### src/rtl/alu_ctrl_seq_pkg.sv
// Shared encodings for the ALU-control stage: aluop classes, R-type funct
// codes, 4-bit ALU control codes, FSM states and the decoder result struct.
package alu_ctrl_seq_pkg;

  localparam logic [1:0] ALUOP_ADD   = 2'b00;
  localparam logic [1:0] ALUOP_SUB   = 2'b01;
  localparam logic [1:0] ALUOP_RTYPE = 2'b10;
  localparam logic [1:0] ALUOP_IMM   = 2'b11;

  localparam logic [5:0] FUNCT_SLL  = 6'b000000;
  localparam logic [5:0] FUNCT_SRL  = 6'b000010;
  localparam logic [5:0] FUNCT_SRA  = 6'b000011;
  localparam logic [5:0] FUNCT_MULT = 6'b011000;
  localparam logic [5:0] FUNCT_DIV  = 6'b011010;
  localparam logic [5:0] FUNCT_ADD  = 6'b100000;
  localparam logic [5:0] FUNCT_SUB  = 6'b100010;
  localparam logic [5:0] FUNCT_AND  = 6'b100100;
  localparam logic [5:0] FUNCT_OR   = 6'b100101;
  localparam logic [5:0] FUNCT_XOR  = 6'b100110;
  localparam logic [5:0] FUNCT_NOR  = 6'b100111;
  localparam logic [5:0] FUNCT_SLT  = 6'b101010;
  localparam logic [5:0] FUNCT_SLTU = 6'b101011;
  localparam logic [5:0] FUNCT_X33  = 6'b110011;

  localparam logic [3:0] ALUCTL_AND  = 4'b0000;
  localparam logic [3:0] ALUCTL_OR   = 4'b0001;
  localparam logic [3:0] ALUCTL_ADD  = 4'b0010;
  localparam logic [3:0] ALUCTL_NOR  = 4'b0011;
  localparam logic [3:0] ALUCTL_SLL  = 4'b0100;
  localparam logic [3:0] ALUCTL_SRL  = 4'b0101;
  localparam logic [3:0] ALUCTL_XOR  = 4'b0110;
  localparam logic [3:0] ALUCTL_SRA  = 4'b0111;
  localparam logic [3:0] ALUCTL_MULT = 4'b1000;
  localparam logic [3:0] ALUCTL_DIV  = 4'b1001;
  localparam logic [3:0] ALUCTL_SUB  = 4'b1010;
  localparam logic [3:0] ALUCTL_SLT  = 4'b1011;
  localparam logic [3:0] ALUCTL_IMM  = 4'b1101;
  localparam logic [3:0] ALUCTL_SLTU = 4'b1111;

  typedef enum logic [1:0] {ST_IDLE = 2'b00, ST_BUSY = 2'b01, ST_DONE = 2'b10} state_t;

  typedef struct packed {
    logic [3:0] code;
    logic       illegal;
    logic       is_mdu;
    logic       is_div;
  } dec_t;

endpackage

### src/rtl/alu_ctrl_seq_funct_decode.sv
// Combinational aluop/funct decoder. Extra R-type ops (SRL, SRA, NOR, SLTU,
// XOR) are decoded only when ALUCTRL_EXT_OPS_EN is defined; otherwise they
// fall into the illegal bucket.
module alu_ctrl_seq_funct_decode
  import alu_ctrl_seq_pkg::*;
(
  input  logic [1:0] aluop,
  input  logic [5:0] funct,
  output dec_t       dec
);

  // Map op class (and funct for R-type) to a 4-bit control code.
  always_comb begin
    dec = '0;
    case (aluop)
      ALUOP_ADD: dec.code = ALUCTL_ADD;
      ALUOP_SUB: dec.code = ALUCTL_SUB;
      ALUOP_IMM: dec.code = ALUCTL_IMM;
      default: begin
        case (funct)
          FUNCT_SLL:  dec.code = ALUCTL_SLL;
          FUNCT_ADD:  dec.code = ALUCTL_ADD;
          FUNCT_SUB:  dec.code = ALUCTL_SUB;
          FUNCT_AND:  dec.code = ALUCTL_AND;
          FUNCT_OR:   dec.code = ALUCTL_OR;
          FUNCT_SLT:  dec.code = ALUCTL_SLT;
          FUNCT_X33:  dec.code = ALUCTL_XOR;
          FUNCT_MULT: begin dec.code = ALUCTL_MULT; dec.is_mdu = 1'b1; end
          FUNCT_DIV:  begin dec.code = ALUCTL_DIV;  dec.is_mdu = 1'b1; dec.is_div = 1'b1; end
`ifdef ALUCTRL_EXT_OPS_EN
          FUNCT_SRL:  dec.code = ALUCTL_SRL;
          FUNCT_SRA:  dec.code = ALUCTL_SRA;
          FUNCT_NOR:  dec.code = ALUCTL_NOR;
          FUNCT_SLTU: dec.code = ALUCTL_SLTU;
          FUNCT_XOR:  dec.code = ALUCTL_XOR;
`endif
          default:    dec.illegal = 1'b1;
        endcase
      end
    endcase
  end

endmodule

### src/rtl/alu_ctrl_seq.sv
// Registered, handshaked ALU-control stage. Single-cycle ops pass through one
// register stage at full throughput; MULT/DIV hold the stage in BUSY for the
// MDU latency, then present their control word in DONE until EX takes it.
// Optional feature macro: ALUCTRL_EXT_OPS_EN (extra R-type decodes).
module alu_ctrl_seq
  import alu_ctrl_seq_pkg::*;
#(
  parameter int CTRL_W      = 4,
  parameter int MULT_CYCLES = 4,
  parameter int DIV_CYCLES  = 32,
  parameter int CNT_W       = 6
) (
  input  logic              clk,
  input  logic              reset_n,
  input  logic              flush,
  input  logic              valid_in,
  output logic              ready_out,
  input  logic [1:0]        aluop,
  input  logic [5:0]        funct,
  output logic              valid_out,
  input  logic              ready_in,
  output logic [CTRL_W-1:0] alucontrol,
  output logic              illegal,
  output logic              mdu_start,
  output logic              busy
);

  localparam logic [CNT_W-1:0] MULT_LAST = CNT_W'(MULT_CYCLES - 1);
  localparam logic [CNT_W-1:0] DIV_LAST  = CNT_W'(DIV_CYCLES - 1);

  state_t           state;
  logic [CNT_W-1:0] cnt;
  dec_t             dec;
  logic             accept;

  alu_ctrl_seq_funct_decode u_dec (
    .aluop (aluop),
    .funct (funct),
    .dec   (dec)
  );

  assign ready_out = (state == ST_IDLE) && (!valid_out || ready_in) && !flush;
  assign accept    = valid_in && ready_out;
  assign busy      = (state != ST_IDLE);

  // Sequencer: output register, MDU busy counter and IDLE/BUSY/DONE state.
  always_ff @(posedge clk or negedge reset_n) begin
    if (!reset_n) begin
      state      <= ST_IDLE;
      cnt        <= '0;
      valid_out  <= 1'b0;
      illegal    <= 1'b0;
      mdu_start  <= 1'b0;
      alucontrol <= '0;
    end else if (flush) begin
      state     <= ST_IDLE;
      cnt       <= '0;
      valid_out <= 1'b0;
      illegal   <= 1'b0;
      mdu_start <= 1'b0;
    end else begin
      mdu_start <= 1'b0;
      case (state)
        ST_IDLE: begin
          if (accept) begin
            alucontrol <= CTRL_W'(dec.code);
            illegal    <= dec.illegal;
            if (dec.is_mdu) begin
              state     <= ST_BUSY;
              cnt       <= dec.is_div ? DIV_LAST : MULT_LAST;
              mdu_start <= 1'b1;
              valid_out <= 1'b0;
            end else begin
              valid_out <= 1'b1;
            end
          end else if (ready_in) begin
            valid_out <= 1'b0;
          end
        end
        ST_BUSY: begin
          if (cnt != '0) begin
            cnt <= cnt - CNT_W'(1);
          end else begin
            state     <= ST_DONE;
            valid_out <= 1'b1;
          end
        end
        ST_DONE: begin
          if (ready_in) begin
            state     <= ST_IDLE;
            valid_out <= 1'b0;
          end
        end
        default: state <= ST_IDLE;
      endcase
    end
  end

endmodule

### config.mk
export PLATFORM = asap7
export DESIGN_NAME = alu_ctrl_seq
export DESIGN_NICKNAME = d
export VERILOG_FILES = /design/src/rtl/alu_ctrl_seq_pkg.sv /design/src/rtl/alu_ctrl_seq_funct_decode.sv /design/src/rtl/alu_ctrl_seq.sv
export SDC_FILE = /design/constraint.sdc
export NUM_CORES = 1
export LEC_CHECK = 0
export BUFFER_PORTS_ARGS = -buffer_cell BUFx4_ASAP7_75t_R
export CORE_ASPECT_RATIO = 1.4
export CORE_MARGIN = 1
export CORE_UTILIZATION = 55
export CORNER = TC
export DETAILED_ROUTE_END_ITERATION = 16
export GPL_TIMING_DRIVEN = 0
export PLACE_DENSITY = 0.82
export SETUP_SLACK_MARGIN = 15.0
export SYNTH_ARGS = -nofsm -noshare
export SYNTH_HDL_FRONTEND = slang
export SYNTH_SLANG_ARGS = --single-unit
### constraint.sdc
# times in ps, capacitances in fF
create_clock -name clk -period 365 [get_ports clk]
set_clock_uncertainty 15 [all_clocks]
set_input_delay 18.25 -clock clk [delete_from_list [all_inputs] [get_ports clk]]
set_output_delay 18.25 -clock clk [all_outputs]
set_load 2 [all_outputs]
Yosys cells after proc, flatten, opt, wreduce, memory -nomap -nowiden
Index checks and enable logic that the tools add are counted.
W data, S select, Z words.
{ "totals": {"input_bits": 13, "reg_bits": 15} }
{ "op_classes": {"reduce_logical": 23, "n_mux": 31, "n_eq_ne": 17, "add_sub_neg": 1, "n_bitwise": 1} }
{ "op_table": {"columns": ["operator", "count"], "rows": [
  ["$eq A6 B6 Y1 const B", 6],
  ["$pmux W4 S8", 1],
  ["$mux W6", 4],
  ["$mux W1", 15],
  ["$ne A3 B3 Y1 const B", 5],
  ["$eq A6 B5 Y1 const B", 2],
  ["$pmux W4 S3", 1],
  ["$pmux W6 S2", 1],
  ["$mux W2", 5],
  ["$reduce_or A9 Y1", 1],
  ["$reduce_and A4 Y1", 2],
  ["$logic_not A6 Y1", 1],
  ["$pmux W2 S3", 1],
  ["$reduce_bool A2 Y1", 3],
  ["$reduce_bool A6 Y1", 1],
  ["$sub A6 B1 Y6 const B", 1],
  ["$mux W5", 1],
  ["$eq A2 B1 Y1 const B", 2],
  ["$eq A2 B2 Y1 const B", 2],
  ["$logic_not A2 Y1", 2],
  ["$reduce_and A2 Y1", 2],
  ["$reduce_bool A4 Y1", 1],
  ["$logic_and A1 B1 Y1", 3],
  ["$mux W3", 1],
  ["other kinds (8)", 9]
]} }

Logic depth before layout (Yosys ltp)
Gate-level depths: netlist (run 1).
{ "logic_depth": {"depth_word": 9, "mapped_depth": 6, "mapped_depth_nobuf": 5} }

Modules after synthesis
A second synthesis (run 1) with hierarchy kept.
{ "unflattened": {"cells_unflattened": 135, "hier_area_um2": 16.723} }
{ "modules_own_cells": {"columns": ["module", "cells_per_inst", "instances", "area_each_um2"], "rows": [
  ["alu_ctrl_seq", 99, 1, 13.486],
  ["alu_ctrl_seq_funct_decode", 36, 1, 3.237]
]} }

Worst setup path before layout (run 1)
OpenSTA, ideal clock, no wires.
{ "synth_timing": {"path_kind": "register -> register", "from": "register state[0]", "to": "register cnt[3]", "stages_incl_launch_ff": 6, "path_slack_ps": 103.5, "n_path_buf": 0, "arrival_ps": 219.7, "required_ps": 323.1, "path_cell_list": "DFFASRHQNx1 -> INVx2 -> AND4x1 -> OAI21x1 -> OA211x2 -> OAI22x1"} }
{ "synth_between": {"elab_chain_cells": 6, "elab_cells_between_ends": 12, "cone_classes": "4 x eq/ne; 2 x mux; 6 x reduce/logical"} }
{ "synth_lines": {"columns": ["element", "line", "text"], "rows": [
  ["start: declaration", "alu_ctrl_seq.sv:31", "state_t state;"],
  ["start signal: assignment", "alu_ctrl_seq.sv:49", "state <= ST_IDLE;"],
  ["start signal: assignment", "alu_ctrl_seq.sv:56", "state <= ST_IDLE;"],
  ["start signal: assignment", "alu_ctrl_seq.sv:69", "state <= ST_BUSY;"],
  ["$logic_not A2 Y1", "alu_ctrl_seq.sv:42, alu_ctrl_seq.sv:63", null],
  ["$logic_and A1 B1 Y1 (2 in series)", "alu_ctrl_seq.sv:42", "assign ready_out = (state == ST_IDLE) && (!valid_out || ready_in) && !flush;"],
  ["$logic_and A1 B1 Y1", "alu_ctrl_seq.sv:43", "assign accept = valid_in && ready_out;"],
  ["$ne A3 B3 Y1 (no line)", null, null],
  ["$reduce_and A4 Y1 (no line)", null, null],
  ["end signal: assignment", "alu_ctrl_seq.sv:70", "cnt <= dec.is_div ? DIV_LAST : MULT_LAST;"],
  ["end signal: assignment", "alu_ctrl_seq.sv:82", "cnt <= cnt - CNT_W'(1);"],
  ["end: declaration", "alu_ctrl_seq.sv:32", "logic [CNT_W-1:0] cnt;"]
]} }
Several ways; a longest one is shown, not always the timed one.
A chain may end at the register's enable or synchronous reset.

Worst setup path in the final report (run 1)
Ends and elaborated chain as after synthesis.

==> results of run 1 <==
[critical path: stages, from the launching register on]
cell and delay (ps):
DFFASRHQNx1 83, INVx2 32, AND4x1 37, OAI21x1 24, OA211x2 52, OAI22x1 14
[worst max path at each step]
stage	from	slack [ps]	depth (start not counted)	end
2_1_floorplan	state[0]	103	5	cnt[3]
3_3_place_gp	state[0]	91	5	cnt[4]
3_5_place_dp	cnt[0]	91	5	cnt[3]
4_1_cts	state[0]	90	5	cnt[3]
5_1_grt	state[0]	82	5	cnt[3]
6_report	state[0]	89	5	cnt[3]
[synthesized netlist by cell type, types with 2 or more instances]
| cell type | number |
|---|---|
| OAI21x1 | 7 |
| OA211x2 | 7 |
| AND4x2 | 3 |
| AND2x2 | 7 |
| AO21x1 | 6 |
| AOI21x1 | 4 |
| OA21x2 | 6 |
| AND4x1 | 4 |
| NOR2x1 | 3 |
| OR3x1 | 9 |
| BUFx6f | 3 |
| DFFASRHQNx1 | 15 |
| NAND2x1 | 3 |
| OAI22x1 | 2 |
| AO31x2 | 2 |
| INVx1 | 22 |
| AND3x1 | 7 |
[sequential cells by signal (all words and copies together) (netlist names)]
signal      cells
cnt             6
alucontrol      4
state           2
illegal         1
mdu_start       1
valid_out       1
[metal layers]
layer	vias up	share of wire, %
M1	513	-
M2	729	32
M3	59	57
M4	16	6.7
M5	0	4.5
M6	0	0
M7	-	0
[cell families after synthesis]
logic type             count (synthesis)  share of synthesized area [%]
AND/OR/NAND/NOR                       46                           29.8
buffers and inverters                 27                           9.28
XOR/XNOR                               1                          0.963
AO/OA/AOI/OAI                         36                           25.6
other                                  1                          0.263
flip-flops                            15                           34.2
[repair_timing]
| item | 4_1_cts | 5_1_grt |
|---|---|---|
| resized for setup | 0 | 0 |
| setup endpoints to repair | 0 | 0 |
| endpoints found under the hold margin | 19 | 0 |
| setup buffers | 0 | 0 |
| hold buffers | 7 | 0 |
[area by class of cell]
class	count	share of cell area [%]
multi-input combinational	83	44.1
sequential	15	26.8
timing repair buffer	25	11.1
tap	46	6.31
inverter	23	4.80
tie	15	3.09
buffer	4	2.47
clock buffer	4	1.37
[where the power goes]
group          internal [mW]  switching, mW  leakage [nW]  total (mW)
sequential            0.0467        0.00670          2.36      0.0534
combinational         0.0401         0.0408          12.9      0.0810
clock                 0.0112         0.0159         0.273      0.0271
total                 0.0980         0.0634          15.5       0.161
==> results.json, run 1 <==
{
  "status": "finished clean",
  "fp.dieW_um": 6.65,
  "synth_ff_type": "DFFASRHQNx1",
  "ir_worst_vdd_v": 0.00395,
  "cap_violations": 0,
  "h-tree-depth": 1,
  "syn_to_final_growth_pct": 27.6,
  "route.m4.wl_um": 21,
  "core_region_area_sq_um": 28.5,
  "r2r_slack_ps": 89,
  "seq_area_sq_um": 5.69,
  "drtIter0Drc": 42,
  "design_area_sq_um": 21.2,
  "synth_area_sq_um": 16.7,
  "grt_pass1_vias": 1302,
  "yosysSeqAreaShare_pct": 34.2,
  "hold_depth": 3,
  "cts_root_buf": "BUFx2",
  "grt_max_degree": 16,
  "dieHeight_um": 8.51,
  "worstMarginPinSlew_ps": 67.2,
  "use_m2_pct": 12.8,
  "path_max_fanout": 7,
  "ant_nets": 0,
  "gr-usage-m3_pct": 17.3,
  "dr_total_vias": 1317,
  "p_total_mw": 0.161,
  "grt-ovfl-total": 0,
  "start_util_pct": 58.4,
  "worstRegToRegCells": 5,
  "placed_area_sq_um": 20.4,
  "fin_tns_setup_ps": 0,
  "synth_top_cell_by_area": "DFFASRHQNx1",
  "multi_input_area_sq_um": 9.37,
  "finalSetupViolCount": 0,
  "drv_slew": 0,
  "cts_sinks": 15,
  "gp_congestion": 0.500,
  "worstPathRequired_ps": 375,
  "placed_cells": 204,
  "fin_crit_ps": 276,
  "crit_type": "reg -> reg",
  "m2_length_um": 99,
  "insertion_delay_ps": 43,
  "synth_area_per_cell_sq_um": 0.132,
  "drt_pass1_iterations": 2,
  "tritoncts": "done",
  "hp-class": "in -> reg",
  "final_layout_size_suffix_gt1_share_pct": 39.6,
  "grt.busiest_layer": "M3",
  "finalNonFillerCells": 215,
  "leakage_nw": 15.5,
  "path_clk_slew_ps": 29,
  "period_share_pct": 75.7,
  "power_density_nw_per_um2": 7600,
  "n_antenna_cell": 0,
  "dp_worst_setup_slack_ps": 91.5,
  "io_buffers": 18,
  "synth_area_leaders": "DFFASRHQNx1 (34%), INVx1 (5.8%), OA211x2 (4.9%)",
  "r2r-end": "cnt[3]",
  "worst_slack_ps": 88.7,
  "final_cell_mix": "INVx1 (22), BUFx4 (18), DFFASRHQNx1 (15), TIEHIx1 (15), BUFx2 (11)",
  "use_m4_pct": 2.45,
  "min_from": "funct[4]",
  "cp.arrival_ps": 286,
  "synth.top_cell.area_share_pct": 34.2,
  "async_reset_ff_share_pct": 100,
  "grt_pass1_wl_um": 531,
  "synth_warnings": 1,
  "vias_per_cell": 6.13,
  "layout_commonest_cell": "INVx1",
  "nFillCells": 151,
  "critPathLaunchType": "flop",
  "postSynthCellCount": 126,
  "fin_hold_ws_ps": 0.0581,
  "dp.final_hpwl_um": 253,
  "rows": 23,
  "routedWlPerCell_um": 1.46,
  "ios": 22,
  "synth-seq-cells": 15,
  "nNetsFinal": 183,
  "max_freq_mhz": 3620,
  "min_to": "mdu_start",
  "clock_path_buffers": 2,
  "remaining_drc_errors": 0,
  "dieArea_sq_um": 56.6,
  "rr_startpoint": "state[0]",
  "cp-end-kind": "flop",
  "hold_viol_final": 0,
  "gr-usage-all-layers_pct": 7.34,
  "fin_util_pct": 74.5,
  "drt-total-wl_um": 313,
  "timing.slew.headroom_pct": 79.0,
  "cts_made_buffers": 3,
  "wl_m3_um": 178,
  "grt_setup_unrepaired": "false",
  "yosysUniqueCellTypes": 33
}
Note: power is estimated with default switching activity, not from simulation.
==> run 2: changes to the inputs <==
Clock period 365 ps to 280 ps, I/O delays scaled along.
==> results.json, run 2 (synthesis gave the netlist of run 1 again) <==
{
  "status": "finished clean",
  "dieHeight_um": 8.51,
  "cts_root_buf": "BUFx2",
  "reg_top3": "cnt x6, alucontrol x4, state x2",
  "max_freq_mhz": 3780,
  "route.m4.wl_um": 27,
  "grt_pass1_wl_um": 548,
  "final_layout_size_suffix_gt1_share_pct": 44.0,
  "layout_commonest_cell": "INVx1",
  "largest_reg_flops": 6,
  "cp-end-kind": "output pin",
  "regMostFlops": "cnt",
  "ios": 22,
  "path_max_fanout": 4,
  "drv_slew": 0,
  "hp-class": "in -> reg",
  "finalNonFillerCells": 228,
  "worstMarginPinSlew_ps": 67.1,
  "fin_tns_setup_ps": 0,
  "h-tree-depth": 1,
  "grt_setup_unrepaired": "true",
  "timing.slew.headroom_pct": 79.0,
  "period_share_pct": 94.5,
  "routedWlPerCell_um": 1.45,
  "n_antenna_cell": 0,
  "crit_type": "reg -> out",
  "hold_viol_final": 0,
  "grt_max_degree": 16,
  "path_clk_slew_ps": 28,
  "cts_made_buffers": 3,
  "dp.final_hpwl_um": 253,
  "grt-ovfl-total": 0,
  "wl_m3_um": 193,
  "drt-total-wl_um": 330,
  "fin_util_pct": 78.4,
  "nFillCells": 149,
  "critPathLaunchType": "flop",
  "grt_pass1_vias": 1340,
  "clock_path_buffers": 2,
  "multi_input_area_sq_um": 9.37,
  "dr_total_vias": 1359,
  "fin_crit_ps": 265,
  "insertion_delay_ps": 43,
  "seq_area_sq_um": 5.69,
  "dieArea_sq_um": 56.6,
  "worstPathRequired_ps": 251,
  "gr-usage-all-layers_pct": 7.60,
  "power_density_nw_per_um2": 9980,
  "cp.arrival_ps": 236,
  "drt_pass1_iterations": 3,
  "finalSetupViolCount": 0,
  "io_buffers": 18,
  "syn_to_final_growth_pct": 34.2,
  "remaining_drc_errors": 0,
  "leakage_nw": 17.1,
  "m2_length_um": 96,
  "nNetsFinal": 196,
  "design_area_sq_um": 22.3,
  "ant_nets": 0,
  "p_total_mw": 0.223,
  "start_util_pct": 58.4,
  "placed_cells": 204,
  "fp.dieW_um": 6.65,
  "core_region_area_sq_um": 28.5,
  "cap_violations": 0,
  "cts_sinks": 15,
  "gp_congestion": 0.500,
  "vias_per_cell": 5.96,
  "placed_area_sq_um": 20.4,
  "tritoncts": "done",
  "ir_worst_vdd_v": 0.00529,
  "final_cell_mix": "INVx1 (22), BUFx4 (18), DFFASRHQNx1 (15), TIEHIx1 (15), BUFx2 (14)",
  "rows": 23,
  "drtIter0Drc": 19
}
run 2: changes by cell type in the layout (fill, tap and decap cells not counted):
cell / delta
BUFx3: +10
BUFx2: +3
run 2: what timing repair did:
action / in CTS / in global routing
gates resized for setup: 0 / 0
endpoints found under the setup margin: 4 / 4
cloned: 0 / 0
pin swaps: 1 / 2
hold buffers: 9 / 1
setup buffers: 7 / 3
hold endpoints to repair: 19 / 1
run 2: per-stage QoR:
step           worst slack (ps)  hold slack (ps)
3_3_place_gp               6.28             6.18
2_1_floorplan              18.5            -22.2
6_report                   15.3             1.08
4_1_cts                    15.9          0.00255
5_1_grt                    10.2             2.27
3_5_place_dp               6.47             6.30
run 2: final timing paths:
check	start	endpoint	slack, ps	depth (start not counted)
worst max register to register	cnt[0]	cnt[4]	19	5
worst min register to register	cnt[4]	cnt[4]	40	1
worst min-delay path	flush	illegal	1	4
worst max-delay path	state[0]	ready_out	15	5
min in group asynchronous	reset_n	mdu_start	9	4
max in group asynchronous	reset_n	state[0]	219	4
run 2: cell type report:
cell class / instances / share of cell area [%]
Clock buffer: 4 / 1.31
Inverter: 23 / 4.57
Tap cell: 46 / 6.01
Multi-Input combinational cell: 83 / 42.0
Buffer: 4 / 2.35
Timing Repair Buffer: 38 / 15.4
Tie cell: 15 / 2.94
Sequential cell: 15 / 25.5
run 2: where the power goes:
group | switching, mW | total (mW) | internal [mW] | leakage [nW]
Clock | 0.0205 | 0.0351 | 0.0146 | 0.273
Combinational | 0.0585 | 0.121 | 0.0620 | 14.5
Sequential | 0.00636 | 0.0672 | 0.0609 | 2.36
Total | 0.0854 | 0.223 | 0.137 | 17.1
run 2: layer usage:
metal	share of wire (%)	vias to the layer above	track usage [%]
M1	-	539	-
M2	29	733	13.0
M3	58	72	18.2
M4	8.2	15	2.45
M5	3.6	0	2.76
M6	0	0	0
M7	0	-	0
run 2: worst max-delay path: stages, from the launching register on:
cell	delay [ps]
DFFASRHQNx1	80
NAND2x2	31
OR2x6	30
INVx1	7
OA21x2	16
BUFx4	27
==> run 3: changes to the inputs <==
Settings changed: CORE_UTILIZATION 55 to 53, PLACE_DENSITY 0.82 to 0.8, SLEW_MARGIN from default to 20, SYNTH_HIERARCHICAL from default to 1, SYNTH_MINIMUM_KEEP_SIZE from default to 0.
==> results.json, run 3 <==
{
  "path_max_fanout": 8,
  "gp_congestion": 0.505,
  "synth-seq-cells": 15,
  "final_cell_mix": "INVx1 (23), BUFx4 (21), DFFASRHQNx1 (15), TIEHIx1 (15)",
  "grt_setup_unrepaired": "false",
  "placed_cells": 218,
  "ios": 22,
  "hold_depth": 4,
  "drtIter0Drc": 36,
  "crit_type": "reg -> reg",
  "synth_top_cell_by_area": "DFFASRHQNx1",
  "pwr-share-comb_pct": 33.2,
  "crit_family": "buffers and inverters",
  "cp_num_buf_inv": 3,
  "rows": 24,
  "synth_ff_type": "DFFASRHQNx1",
  "synth.top_cell.area_share_pct": 34.0,
  "synth_warnings": 33,
  "slowest_stage": "DFFASRHQNx1",
  "fin_crit_ps": 256,
  "hp-class": "in -> reg",
  "path_common_cell": "INVx1",
  "cts_repair_resize_count": 0,
  "layout_commonest_cell": "INVx1",
  "n_antenna_cell": 0,
  "dieHeight_um": 8.65,
  "final_layout_size_suffix_gt1_share_pct": 40.7,
  "ir_worst_vdd_v": 0.00201,
  "finalNonFillerCells": 230,
  "dp.final_hpwl_um": 275,
  "leakage_nw": 18.4,
  "r2r_slack_ps": 24,
  "routedWlPerCell_um": 1.49,
  "dr_total_vias": 1403,
  "regMostFlops": "cnt",
  "seq_area_sq_um": 5.69,
  "cap_violations": 0,
  "seqPwrFrac_pct": 37.2,
  "netSwitchingPower_mw": 0.0403,
  "synth_area_leaders": "DFFASRHQNx1 (34%), AND3x1 (6.3%), INVx1 (6.0%)",
  "start_util_pct": 54.9,
  "min_from": "ready_in",
  "largest_reg_flops": 6,
  "cts_made_buffers": 3,
  "hold_viol_final": 0,
  "power.share.clock_pct": 29.5,
  "grt_pass1_wl_um": 597,
  "yosysUniqueCellTypes": 34,
  "vias_per_cell": 6.10,
  "path_cells": "INVx1 > OR5x1 > BUFx3 > INVx1 > AO21x1",
  "dp_worst_setup_slack_ps": -10.8,
  "clock_path_buffers": 2,
  "multi_input_area_sq_um": 9.27,
  "reg_top3": "cnt x6, alucontrol x4, state x2",
  "cp-end-kind": "flop",
  "ant_nets": 0,
  "worstRegToRegCells": 5,
  "async_reset_ff_share_pct": 100,
  "nNetsFinal": 196,
  "io_buffers": 21,
  "postSynthCellCount": 135,
  "worst_slack_ps": 23.5,
  "slowest_delay_ps": 76,
  "finalSetupViolCount": 0,
  "fin_hold_ws_ps": 3.12,
  "critPathLaunchType": "flop",
  "fin_util_pct": 71.5,
  "placed_area_sq_um": 20.9,
  "synth_area_sq_um": 16.7,
  "intPower_mw": 0.0766,
  "h-tree-depth": 1,
  "rr_startpoint": "state[1]",
  "status": "finished clean",
  "timing.slew.headroom_pct": 79.4,
  "r2r-end": "alucontrol[1]",
  "remaining_drc_errors": 0,
  "path_clk_slew_ps": 28,
  "period_share_pct": 91.6,
  "ys_top_cells_by_count": "INVx1 (23), DFFASRHQNx1 (15), AND3x1 (12)",
  "core_region_area_sq_um": 30.4,
  "insertion_delay_ps": 43,
  "cts_root_buf": "BUFx2",
  "drv_slew": 0,
  "drt-total-wl_um": 343,
  "gr-usage-all-layers_pct": 7.85,
  "grt_pass1_vias": 1436,
  "design_area_sq_um": 21.8,
  "drt_pass1_iterations": 2,
  "tritoncts": "done",
  "worstMarginPinSlew_ps": 66.1,
  "max_freq_mhz": 3900,
  "p_sw_share_pct": 34.5,
  "nFillCells": 189,
  "synth_area_per_cell_sq_um": 0.124,
  "cp.arrival_ps": 267,
  "grt_max_degree": 16,
  "yosysMostFrequentCell": "INVx1",
  "dieArea_sq_um": 58.3,
  "min_to": "state[1]",
  "cts_sinks": 15,
  "power_density_nw_per_um2": 5370,
  "worstPathRequired_ps": 291,
  "fp.dieW_um": 6.75,
  "yosysSeqAreaShare_pct": 34.0,
  "grt-ovfl-total": 0,
  "syn_to_final_growth_pct": 30.2
}
run 3: logic make-up after synthesis:
| kind of cell | count (synthesis) | share of synthesized area (%) |
|---|---|---|
| buffers and inverters | 31 | 10.3 |
| AOI/OAI and AO/OA | 33 | 23.2 |
| other | 1 | 0.262 |
| and+or+nand+nor | 55 | 32.3 |
| DFF | 15 | 34.0 |
run 3: metal layers:
metal | global-route usage [%] | up-vias | wire length (um) | part of all wire, %
M1 | - | 549 | - | -
M2 | 15.2 | 755 | 110 | 32
M3 | 18.1 | 83 | 198 | 58
M4 | 1.81 | 16 | 24 | 7.0
M5 | 2.32 | 0 | 10 | 2.9
M6 | 0 | 0 | 0 | 0
M7 | 0 | - | 0 | 0
run 3: power by group through the flow:
stage	clock, mW	sequential [mW]	combinational (mW)
global route	0.0363	0.0437	0.0408
global placement	0	0.0448	0.0365
detailed placement	0	0.0448	0.0371
CTS	0.0349	0.0435	0.0388
floorplan	0	0.0447	0.0213
finish	0.0345	0.0435	0.0389
run 3: timing repair:
| action | in CTS | in global routing |
|---|---|---|
| hold buffers | 7 | 0 |
| endpoints found under the setup margin | 0 | 5 |
| hold endpoints to repair | 20 | 0 |
| setup buffers | 0 | 1 |
run 3: final cells by class:
type                            instances  area share, %
Multi-Input combinational cell         88           42.6
Clock buffer                            4           1.34
Inverter                               27           5.83
Buffer                                  4           2.08
Sequential cell                        15           26.1
Timing Repair Buffer                   29           12.6
Tie cell                               15           3.01
Tap cell                               48           6.43
run 3: through the flow:
stage | power (mW) | setup TNS [ps]
CTS | 0.117 | 0
detailed placement | 0.0819 | -17.5
global route | 0.121 | 0
global placement | 0.0813 | -12.1
finish | 0.117 | 0
floorplan | 0.0660 | 0
run 3: worst max-delay path by stage:
| stage | depth (start not counted) | from | endpoint | slack [ps] |
|---|---|---|---|---|
| floorplan | 7 | funct[5] | cnt[2] | 34 |
| global placement | 8 | funct[5] | cnt[2] | -9 |
| detailed placement | 8 | funct[5] | cnt[2] | -11 |
| CTS | 5 | state[1] | alucontrol[3] | 19 |
| global route | 5 | state[1] | alucontrol[3] | 17 |
| finish | 5 | state[1] | alucontrol[1] | 24 |
run 3: worst min-delay path: cells and delay by family:
kind / cells / cell delay (ps)
buf+inv: 1 / 21
simple gates: 2 / 26
compound gates: 1 / 18
